File: config.mk
export PLATFORM = ihp-sg13g2
export DESIGN_NAME = ps2_host_tx
export DESIGN_NICKNAME = d
export VERILOG_FILES = /design/src/rtl/ps2_pkg.sv /design/src/rtl/ps2_sync_edge.sv /design/src/rtl/ps2_host_tx.sv
export SDC_FILE = /design/constraint.sdc
export NUM_CORES = 1
export LEC_CHECK = 0
export BUFFER_PORTS_ARGS = -buffer_cell sg13g2_buf_4
export CAP_MARGIN = 10
export CORE_AREA = 25 25 109 195
export DETAILED_ROUTE_END_ITERATION = 8
export DIE_AREA = 0 0 134 220
export GPL_TIMING_DRIVEN = 0
export MAX_ROUTING_LAYER = Metal4
export PLACE_DENSITY = 0.68
export SLEW_MARGIN = 10
export SYNTH_ARGS = -nofsm -noshare
export SYNTH_HDL_FRONTEND = slang
export SYNTH_SLANG_ARGS = --single-unit
File: constraint.sdc
create_clock -name clk -period 4.3 [get_ports clk]
set_clock_uncertainty 0.15 [all_clocks]
set_input_delay 0.43 -clock clk [delete_from_list [all_inputs] [get_ports clk]]
set_output_delay 0.43 -clock clk [all_outputs]
set_load 0.01 [all_outputs]
File: src/rtl/ps2_pkg.sv
// Shared PS/2 definitions: transmitter states, default timing and command bytes.
// Used by both the host transmitter and the receive path.
package ps2_pkg;

  typedef enum logic [2:0] {
    IDLE      = 3'd0,
    INHIBIT   = 3'd1,
    RTS       = 3'd2,
    SEND      = 3'd3,
    ACK       = 3'd4,
    WAIT_IDLE = 3'd5
  } ps2_state_e;

  localparam int unsigned PS2_INHIBIT_CYCLES = 12000;
  localparam int unsigned PS2_RTS_CYCLES     = 200;
  localparam int unsigned PS2_TIMEOUT_CYCLES = 2000000;

  localparam logic [7:0] PS2_CMD_RESET  = 8'hFF;
  localparam logic [7:0] PS2_CMD_ENABLE = 8'hF4;
  localparam logic [7:0] PS2_RESP_ACK   = 8'hFA;

  // Bits following the start bit, LSB first: data, odd parity, stop.
  function automatic logic [9:0] ps2_frame(input logic [7:0] data);
    return {1'b1, ~^data, data};
  endfunction

endpackage

File: src/rtl/ps2_sync_edge.sv
// Two-flop synchroniser for a raw PS/2 pin plus a falling-edge detector
// on the synchronised level.
module ps2_sync_edge (
  input  logic clk,
  input  logic rst,
  input  logic pin_i,
  output logic level_o,
  output logic fall_o
);

  logic meta_q;
  logic sync_q;
  logic prev_q;

  // The bus idles high, so reset to 1 to avoid a spurious edge.
  always_ff @(posedge clk or posedge rst) begin
    if (rst) begin
      meta_q <= 1'b1;
      sync_q <= 1'b1;
      prev_q <= 1'b1;
    end else begin
      meta_q <= pin_i;
      sync_q <= meta_q;
      prev_q <= sync_q;
    end
  end

  assign level_o = sync_q;
  assign fall_o  = prev_q & ~sync_q;

endmodule

File: src/rtl/ps2_host_tx.sv
// PS/2 host-to-device transmitter: inhibit, request-to-send, ten device-clocked
// bits and the acknowledge check, driving the bus through open-drain enables.
module ps2_host_tx
  import ps2_pkg::*;
#(
  parameter int unsigned INHIBIT_CYCLES = PS2_INHIBIT_CYCLES,
  parameter int unsigned RTS_CYCLES     = PS2_RTS_CYCLES,
  parameter int unsigned TIMEOUT_CYCLES = PS2_TIMEOUT_CYCLES
) (
  input  logic       clk,
  input  logic       rst,
  input  logic [7:0] tx_data,
  input  logic       tx_valid,
  output logic       tx_ready,
  output logic       tx_busy,
  output logic       tx_done,
  output logic       tx_error,
  input  logic       ps2_clk_i,
  input  logic       ps2_data_i,
  output logic       ps2_clk_oe,
  output logic       ps2_data_oe
);

  localparam int unsigned CNT_MAX = (INHIBIT_CYCLES > RTS_CYCLES) ? INHIBIT_CYCLES : RTS_CYCLES;
  localparam int unsigned CNT_W   = $clog2(CNT_MAX + 1);
  localparam int unsigned TMO_W   = $clog2(TIMEOUT_CYCLES + 1);

  ps2_state_e       state_q, state_d;
  logic [CNT_W-1:0] cnt_q, cnt_d;
  logic [TMO_W-1:0] tmo_q, tmo_d;
  logic [3:0]       bit_q, bit_d;
  logic [9:0]       shift_q, shift_d;
  logic             ack_q, ack_d;
  logic             clk_oe_q, clk_oe_d;
  logic             data_oe_q, data_oe_d;
  logic             ready_q, ready_d;
  logic             busy_q, busy_d;
  logic             done_q, done_d;
  logic             error_q, error_d;

  logic clk_s, clk_fall_s, data_s, data_fall_unused_s, timeout_s;

  ps2_sync_edge u_clk_sync (
    .clk    (clk),
    .rst    (rst),
    .pin_i  (ps2_clk_i),
    .level_o(clk_s),
    .fall_o (clk_fall_s)
  );

  ps2_sync_edge u_data_sync (
    .clk    (clk),
    .rst    (rst),
    .pin_i  (ps2_data_i),
    .level_o(data_s),
    .fall_o (data_fall_unused_s)
  );

  assign timeout_s = (tmo_q == TMO_W'(TIMEOUT_CYCLES - 1));

  // State and output registers; reset releases both lines immediately.
  always_ff @(posedge clk or posedge rst) begin
    if (rst) begin
      state_q   <= IDLE;
      cnt_q     <= {CNT_W{1'b0}};
      tmo_q     <= {TMO_W{1'b0}};
      bit_q     <= 4'd0;
      shift_q   <= 10'd0;
      ack_q     <= 1'b0;
      clk_oe_q  <= 1'b0;
      data_oe_q <= 1'b0;
      ready_q   <= 1'b1;
      busy_q    <= 1'b0;
      done_q    <= 1'b0;
      error_q   <= 1'b0;
    end else begin
      state_q   <= state_d;
      cnt_q     <= cnt_d;
      tmo_q     <= tmo_d;
      bit_q     <= bit_d;
      shift_q   <= shift_d;
      ack_q     <= ack_d;
      clk_oe_q  <= clk_oe_d;
      data_oe_q <= data_oe_d;
      ready_q   <= ready_d;
      busy_q    <= busy_d;
      done_q    <= done_d;
      error_q   <= error_d;
    end
  end

  // Next-state logic; timeout takes priority over any bus event.
  always_comb begin
    state_d = state_q;
    cnt_d   = cnt_q;
    tmo_d   = tmo_q;
    bit_d   = bit_q;
    shift_d = shift_q;
    ack_d   = ack_q;
    case (state_q)
      IDLE: begin
        if (tx_valid && ready_q) begin
          state_d = INHIBIT;
          cnt_d   = {CNT_W{1'b0}};
          shift_d = ps2_frame(tx_data);
        end else begin
          state_d = IDLE;
        end
      end
      INHIBIT: begin
        if (cnt_q == CNT_W'(INHIBIT_CYCLES - 1)) begin
          state_d = RTS;
          cnt_d   = {CNT_W{1'b0}};
        end else begin
          cnt_d = cnt_q + CNT_W'(1);
        end
      end
      RTS: begin
        if (cnt_q == CNT_W'(RTS_CYCLES - 1)) begin
          state_d = SEND;
          bit_d   = 4'd0;
          tmo_d   = {TMO_W{1'b0}};
        end else begin
          cnt_d = cnt_q + CNT_W'(1);
        end
      end
      SEND: begin
        tmo_d = tmo_q + TMO_W'(1);
        if (timeout_s) begin
          state_d = IDLE;
        end else if (clk_fall_s) begin
          shift_d = {1'b0, shift_q[9:1]};
          bit_d   = bit_q + 4'd1;
          state_d = (bit_q == 4'd9) ? ACK : SEND;
        end else begin
          state_d = SEND;
        end
      end
      ACK: begin
        tmo_d = tmo_q + TMO_W'(1);
        if (timeout_s) begin
          state_d = IDLE;
        end else if (clk_fall_s) begin
          ack_d   = ~data_s;
          state_d = WAIT_IDLE;
        end else begin
          state_d = ACK;
        end
      end
      WAIT_IDLE: begin
        tmo_d = tmo_q + TMO_W'(1);
        if (timeout_s || (clk_s && data_s)) begin
          state_d = IDLE;
        end else begin
          state_d = WAIT_IDLE;
        end
      end
      default: state_d = IDLE;
    endcase
  end

  // Next values of the registered outputs.
  always_comb begin
    clk_oe_d  = (state_d == INHIBIT) || (state_d == RTS);
    ready_d   = (state_d == IDLE);
    busy_d    = (state_d != IDLE);
    data_oe_d = 1'b0;
    done_d    = 1'b0;
    error_d   = 1'b0;
    case (state_q)
      IDLE:    data_oe_d = 1'b0;
      INHIBIT: data_oe_d = (state_d == RTS);
      RTS:     data_oe_d = 1'b1;
      SEND: begin
        if (timeout_s) begin
          error_d = 1'b1;
        end else if (clk_fall_s) begin
          data_oe_d = ~shift_q[0];
        end else begin
          data_oe_d = data_oe_q;
        end
      end
      ACK: begin
        error_d = timeout_s;
      end
      WAIT_IDLE: begin
        if (timeout_s) begin
          error_d = 1'b1;
        end else if (state_d == IDLE) begin
          done_d  = ack_q;
          error_d = ~ack_q;
        end else begin
          error_d = 1'b0;
        end
      end
      default: data_oe_d = 1'b0;
    endcase
  end

  assign tx_ready    = ready_q;
  assign tx_busy     = busy_q;
  assign tx_done     = done_q;
  assign tx_error    = error_q;
  assign ps2_clk_oe  = clk_oe_q;
  assign ps2_data_oe = data_oe_q;

endmodule

==> flow_metrics.py, run 1 <==
metrics = {
    "global_routing": {
        "grt_max_degree": 17,
        "grt_usage_pct": 9.80,
        "grt_first_pass_wirelength_mm": 22.6,
        "gr-total-overflow": 0,
        "grt_antenna_before_repair": 0,
        "grt_pass1_vias": 3357,
    },
    "setup_path": {
        "rr_worst_depth": 10,
        "r2r_start": "state_q[1]$_DFF_PP0_",
        "arrival_ps": 1920,
        "crit_type": "reg2reg",
        "critPathCaptureType": "flop",
        "cp-startpoint": "state_q[1]$_DFF_PP0_",
        "critPathLaunchType": "flop",
        "path_max_fanout": 8,
        "required_ps": 4300,
    },
    "timing": {
        "rsz0062_at_grt": "no",
        "worst_pin_slew_ps": 431,
        "finalCritPeriodShare_pct": 44.7,
        "setup_viol": 0,
        "clock.fmax_mhz": 520,
        "slew_headroom_pct": 82.8,
        "min_period_ps": 1920,
        "fin_ws_ps": 2380,
        "maxSlewViolCount": 0,
        "tns_ps": 0,
        "drv_fanout": 1,
        "finalHoldViolCount": 0,
    },
    "job": {
        "maxCapViolations": 0,
    },
    "routing": {
        "maxUsedRoutingLayer": "Metal4",
        "viasPerCell": 7.13,
        "wire_per_inst_um": 29.1,
        "wl_metal2_mm": 8.16,
        "dr.first_iter.drc_count": 343,
        "dr.pass1.iters": 4,
        "antenna_left": 0,
        "vias": 3538,
        "routed_wl_mm": 14.4,
        "drc": 0,
        "metal4WireLength_mm": 1.41,
        "metal3_length_mm": 4.86,
    },
    "synthesis": {
        "synth_top_cell_by_area": "dfrbpq_1",
        "syn_area_mm2": 0.00686,
        "synth.net_count": 445,
        "synth_top_area_share_pct": 45.7,
        "synth_cell_types": 32,
        "yosysWarnings": 1,
        "yosys-top-cells-area": "dfrbpq_1, nand4_1, nand3_1, nor2_1, mux2_1",
        "ys_seq_area_share_pct": 45.7,
        "synth_seq_cells": 64,
        "avgSynthCellArea_um2": 15.9,
        "syn_inst": 432,
        "synthFlopType": "dfrbpq_1",
    },
    "die": {
        "die_w_um": 134,
        "start_util_pct": 49.4,
        "io_pins": 19,
        "num_rows": 44,
        "core_area_mm2": 0.0139,
        "nWellTaps": 0,
        "die_h_um": 220,
        "dieArea_mm2": 0.0295,
    },
    "finish": {
        "antenna_cells": 0,
        "nFillCells": 762,
        "nets": 511,
        "drive_gt1_share_pct": 12.9,
        "area.growth.synth_to_final_pct": 17.8,
    },
    "clock_network": {
        "clkTransAtPathRegs_ps": 30,
        "tritoncts": "built",
        "cts_hold_buf": 0,
        "clockBufferDepth": 2,
        "cts_setup_buffers": 0,
        "root_buffer": "buf_8",
        "ctsResizeCount": 0,
        "clkLatencyLatePin_ps": 300,
        "cts_sinks": 64,
        "ctsHtreeMaxLevel": 4,
        "numCtsBuffers": 17,
    },
    "placed_design": {
        "dpl.hpwl_mm": 11.1,
        "post-place-ws_ps": 2260,
        "port_buffers": 18,
        "place.gp.congestion": 0.569,
    },
    "status": {
        "run_status": "finished with violations",
        "violations": "fanout limit",
    },
    "pwr": {
        "p_leak_nw": 410,
        "ir_worst_vdd_uv": 3360,
        "power_density_mw_per_mm2": 233,
    },
    "hold_path": {
        "hold_class": "reg2reg",
        "min-delay-start": "u_data_sync.meta_q$_DFF_PP1_",
        "holdPathStages": 0,
    },
}
-- worst max-delay path: stages, from the launching register on --
cell,delay [ps]
dfrbpq_1,190
buf_2,90
buf_1,140
nor4_1,200
buf_4,140
buf_1,200
a21oi_1,100
buf_8,100
buf_1,140
or2_1,150
a221oi_1,160
-- state kept, by name, summed over array words and instances, names as in the netlist, 3 cells and up --
| signal | cells |
|---|---|
| cnt_q | 14 |
| tmo_q | 21 |
| shift_q | 10 |
| state_q | 3 |
| bit_q | 4 |
-- cells by family after synthesis --
kind of cell	after synthesis	share of synthesized area (%)
multiplexers	13	3.44
flip-flops	64	45.7
AO/OA/AOI/OAI	64	10.2
XOR/XNOR	15	3.18
AND/OR/NAND/NOR	212	29.3
buffers and inverters	64	8.12
-- cell type report --
type,count,area [um^2],area share (%)
clock buffer,17,749,9.28
sequential,64,3140,38.8
buffer,36,405,5.01
timing repair buffer,47,472,5.84
inverter,28,152,1.89
multi-input combinational,304,3160,39.2
-- metal layers --
metal / vias up / track usage, %
Metal5: - / -
Metal4: 0 / 0.718
Metal3: 194 / 8.42
Metal2: 1628 / 20.7
Metal1: 1716 / -
-- where the power goes --
group | total (W) | switching, W | internal [W]
sequential | 0.000951 | 0.0000375 | 0.000913
combinational | 0.000164 | 0.0000888 | 0.0000756
clock | 0.000768 | 0.000212 | 0.000556
total | 0.00188 | 0.000339 | 0.00154
-- worst paths after layout --
kind | end | slack [ps]
max in group asynchronous | cnt_q[9]$_DFFE_PP0P_ | 3000
min in group asynchronous | tmo_q[8]$_DFFE_PP0P_ | 410
max | shift_q[8]$_DFFE_PP0P_ | 2380
max reg2reg | shift_q[8]$_DFFE_PP0P_ | 2380
min reg2reg | u_data_sync.level_o$_DFF_PP1_ | 40
min | u_data_sync.level_o$_DFF_PP1_ | 40
-- through the flow --
| stage | cells | util [%] | power [W] | instance area, um^2 | hold WS [ps] |
|---|---|---|---|---|---|
| floorplan | 432 | - | 0.00106 | 6860 | 33.6 |
| global placement | 450 | 51.2 | 0.00111 | 7120 | 33.7 |
| detailed placement | 479 | 52.8 | 0.00112 | 7330 | 36.0 |
| CTS | 496 | 58.2 | 0.00189 | 8080 | 43.5 |
| global route | 496 | 58.2 | 0.00194 | 8080 | 48.6 |
| finish | 496 | 58.2 | 0.00188 | 8080 | 42.5 |
-- placed cells by master (no fill, tap or decap), drive strengths merged --
cell,instances
xor2,2
inv,28
nor3,13
buf,100
nor2,43
and3,4
o21ai,25
or2,4
nand2,20
a21o,14
nor2b,5
and4,7
or3,3
mux2,13
dfrbpq,64
nand4,32
nand2b,14
and2,14
a21oi,11
a22oi,2
nor4,13
xnor2,13
a221oi,12
nand3b,4
nand3,36
-- synthesized netlist by cell type, types with 14 or more instances --
library cell and count:
a21o_1 14, nor2_1 42, nand4_1 32, nand2b_1 14, inv_1 28, nand3_1 36
and2_1 14, nand2_1 20, o21ai_1 25, dfrbpq_1 64
Note: power is estimated with default switching activity, not from simulation.
==> inputs of run 2 (changes only) <==
==> constraint.sdc (replaced) <==
create_clock -name clk -period 1.85 [get_ports clk]
set_clock_uncertainty 0.15 [all_clocks]
set_input_delay 0.185 -clock clk [delete_from_list [all_inputs] [get_ports clk]]
set_output_delay 0.185 -clock clk [all_outputs]
set_load 0.01 [all_outputs]
==> flow_metrics.py, run 2 (synthesis gave the netlist of run 1 again) <==
metrics = {
    "clock_network": {
        "root_buffer": "buf_8",
        "cts_sinks": 64,
        "ctsHtreeMaxLevel": 4,
        "clockBufferDepth": 2,
        "numCtsBuffers": 17,
        "clkLatencyLatePin_ps": 290,
        "clkTransAtPathRegs_ps": 30,
        "tritoncts": "built",
    },
    "timing": {
        "min_period_ps": 1750,
        "holdWs_ps": 42.4,
        "finalHoldViolCount": 0,
        "drv_fanout": 1,
        "slew_headroom_pct": 86.8,
        "tns_ps": 0,
        "maxSlewViolCount": 0,
        "setup_viol": 0,
        "clock.fmax_mhz": 573,
        "worst_pin_slew_ps": 332,
        "finalCritPeriodShare_pct": 94.4,
    },
    "global_routing": {
        "grt_use_metal4_pct": 0.718,
        "grtUsagemetal2_pct": 20.9,
        "grt_antenna_before_repair": 0,
        "metal3_usage_pct": 8.39,
        "grt_usage_pct": 9.87,
        "grt_max_degree": 17,
        "gr-total-overflow": 0,
        "grt_pass1_vias": 3397,
        "grt_first_pass_wirelength_mm": 22.8,
        "busiest_layer": "Metal2",
    },
    "pwr": {
        "pwr-share-clk_pct": 40.6,
        "p_leak_nw": 401,
        "internal_power_w": 0.00360,
        "p_comb_share_pct": 9.1,
        "p_sw_w": 0.000795,
        "switching_share_pct": 18.1,
        "ir_worst_vdd_uv": 7540,
        "p_seq_share_pct": 50.2,
        "power_density_mw_per_mm2": 528,
    },
    "finish": {
        "final_cell_mix": "dfrbpq_1, buf_1, nor2_1",
        "regMostFlops": "tmo_q",
        "finalNonFillerCells": 513,
        "nets": 528,
        "antenna_cells": 0,
        "area.growth.synth_to_final_pct": 21.4,
        "drive_gt1_share_pct": 14.0,
        "largest_reg_flops": 21,
        "mostFrequentLayoutCell": "dfrbpq_1",
        "reg.largest.list": "tmo_q x21, cnt_q x14, shift_q x10",
    },
    "hold_path": {
        "min-delay-start": "u_data_sync.meta_q$_DFF_PP1_",
        "hold_class": "reg2reg",
    },
    "setup_path": {
        "critPathLaunchType": "flop",
        "crit_type": "reg2reg",
        "crit_top_cell": "a21o_1",
        "r2r_start": "cnt_q[12]$_DFFE_PP0P_",
        "path_max_fanout": 8,
        "crit_chain": "nor3_1, and4_1, a21o_1, buf_2, buf_4, buf_1, nand2_1, a21o_1",
        "critPathCaptureType": "flop",
        "cp_slowest_cell": "and4_1",
        "slowest_delay_ps": 230,
        "arrival_ps": 1770,
        "required_ps": 1880,
        "cp-startpoint": "cnt_q[12]$_DFFE_PP0P_",
    },
    "die": {
        "core_area_mm2": 0.0139,
        "dieArea_mm2": 0.0295,
        "nWellTaps": 0,
        "io_pins": 19,
        "die_h_um": 220,
        "start_util_pct": 49.4,
        "num_rows": 44,
        "die_w_um": 134,
    },
    "placed_design": {
        "port_buffers": 18,
        "dpl.hpwl_mm": 11.1,
        "place.gp.congestion": 0.569,
        "place_inst": 479,
    },
    "routing": {
        "vias": 3611,
        "routed_wl_mm": 14.6,
        "antenna_left": 0,
        "viasPerCell": 7.04,
        "drc": 0,
        "dr.pass1.iters": 5,
        "dr.first_iter.drc_count": 350,
        "wire_per_inst_um": 28.5,
    },
    "status": {
        "run_status": "finished with violations",
        "violations": "fanout limit",
    },
    "job": {
        "maxCapViolations": 0,
    },
}
## run 2: changes by cell type in the layout (fill, tap and decap cells not counted), sizes merged
| cell | previous run | this run |
|---|---|---|
| dlygate4sd3 | 0 | 10 |
| buf | 100 | 107 |
## run 2: power by group through the flow
stage | combinational [W] | sequential, W | clock, W
2_1_floorplan | 0.000268 | 0.00220 | 0
4_1_cts | 0.000397 | 0.00221 | 0.00180
3_3_place_gp | 0.000352 | 0.00222 | 0
6_report | 0.000402 | 0.00221 | 0.00179
5_1_grt | 0.000447 | 0.00222 | 0.00186
3_5_place_dp | 0.000376 | 0.00222 | 0
## run 2: final cells by class
cell class | count | area, um^2
Fill cell | 736 | 5570
Multi-Input combinational cell | 304 | 3180
Sequential cell | 64 | 3140
Clock buffer | 17 | 749
Timing Repair Buffer | 64 | 702
Buffer | 36 | 405
Inverter | 28 | 152
## run 2: path summary, 6_finish.rpt
check / endpoint / slack (ps) / cells after the start
max: tmo_q[15]$_DFFE_PP0P_ / 100 / 8
min: u_data_sync.level_o$_DFF_PP1_ / 40 / 0
max reg2reg: tmo_q[15]$_DFFE_PP0P_ / 100 / 8
min reg2reg: u_data_sync.level_o$_DFF_PP1_ / 40 / 0
max in group asynchronous: cnt_q[0]$_DFFE_PP0P_ / 800 / 5
min in group asynchronous: tmo_q[8]$_DFFE_PP0P_ / 150 / 3
## run 2: repair_timing
| action | CTS | global route |
|---|---|---|
| hold buffers | 10 | 0 |
| endpoints found under the hold margin | 10 | 0 |
| gates resized for setup | 1 | 6 |
| setup endpoints to repair | 2 | 11 |
| pin swaps | 0 | 2 |
| setup buffers | 0 | 7 |
## run 2: worst max-delay path: cells and delay by family (launching register included)
| family | cells | cell delay (ps) |
|---|---|---|
| AO/OA/AOI/OAI | 2 | 260 |
| buffers and inverters | 3 | 440 |
| flip-flops | 1 | 200 |
| AND/OR/NAND/NOR | 3 | 570 |
## run 2: metrics by stage
step                      setup WS [ps]  total power [W]  cell area (um^2)  util (%)
after global placement             -296          0.00257              7120      51.2
after CTS                          2.87          0.00441              8240      59.3
after global routing             -0.115          0.00453              8320      59.9
after floorplan                     186          0.00247              6860         -
final                               104          0.00440              8320      59.9
after detailed placement          -57.5          0.00260              7330      52.8
## run 2: routing by layer
metal	vias to the layer above	wire (um)
Metal3	216	4920
Metal5	-	0
Metal4	0	1500
Metal1	1749	-
Metal2	1646	8220
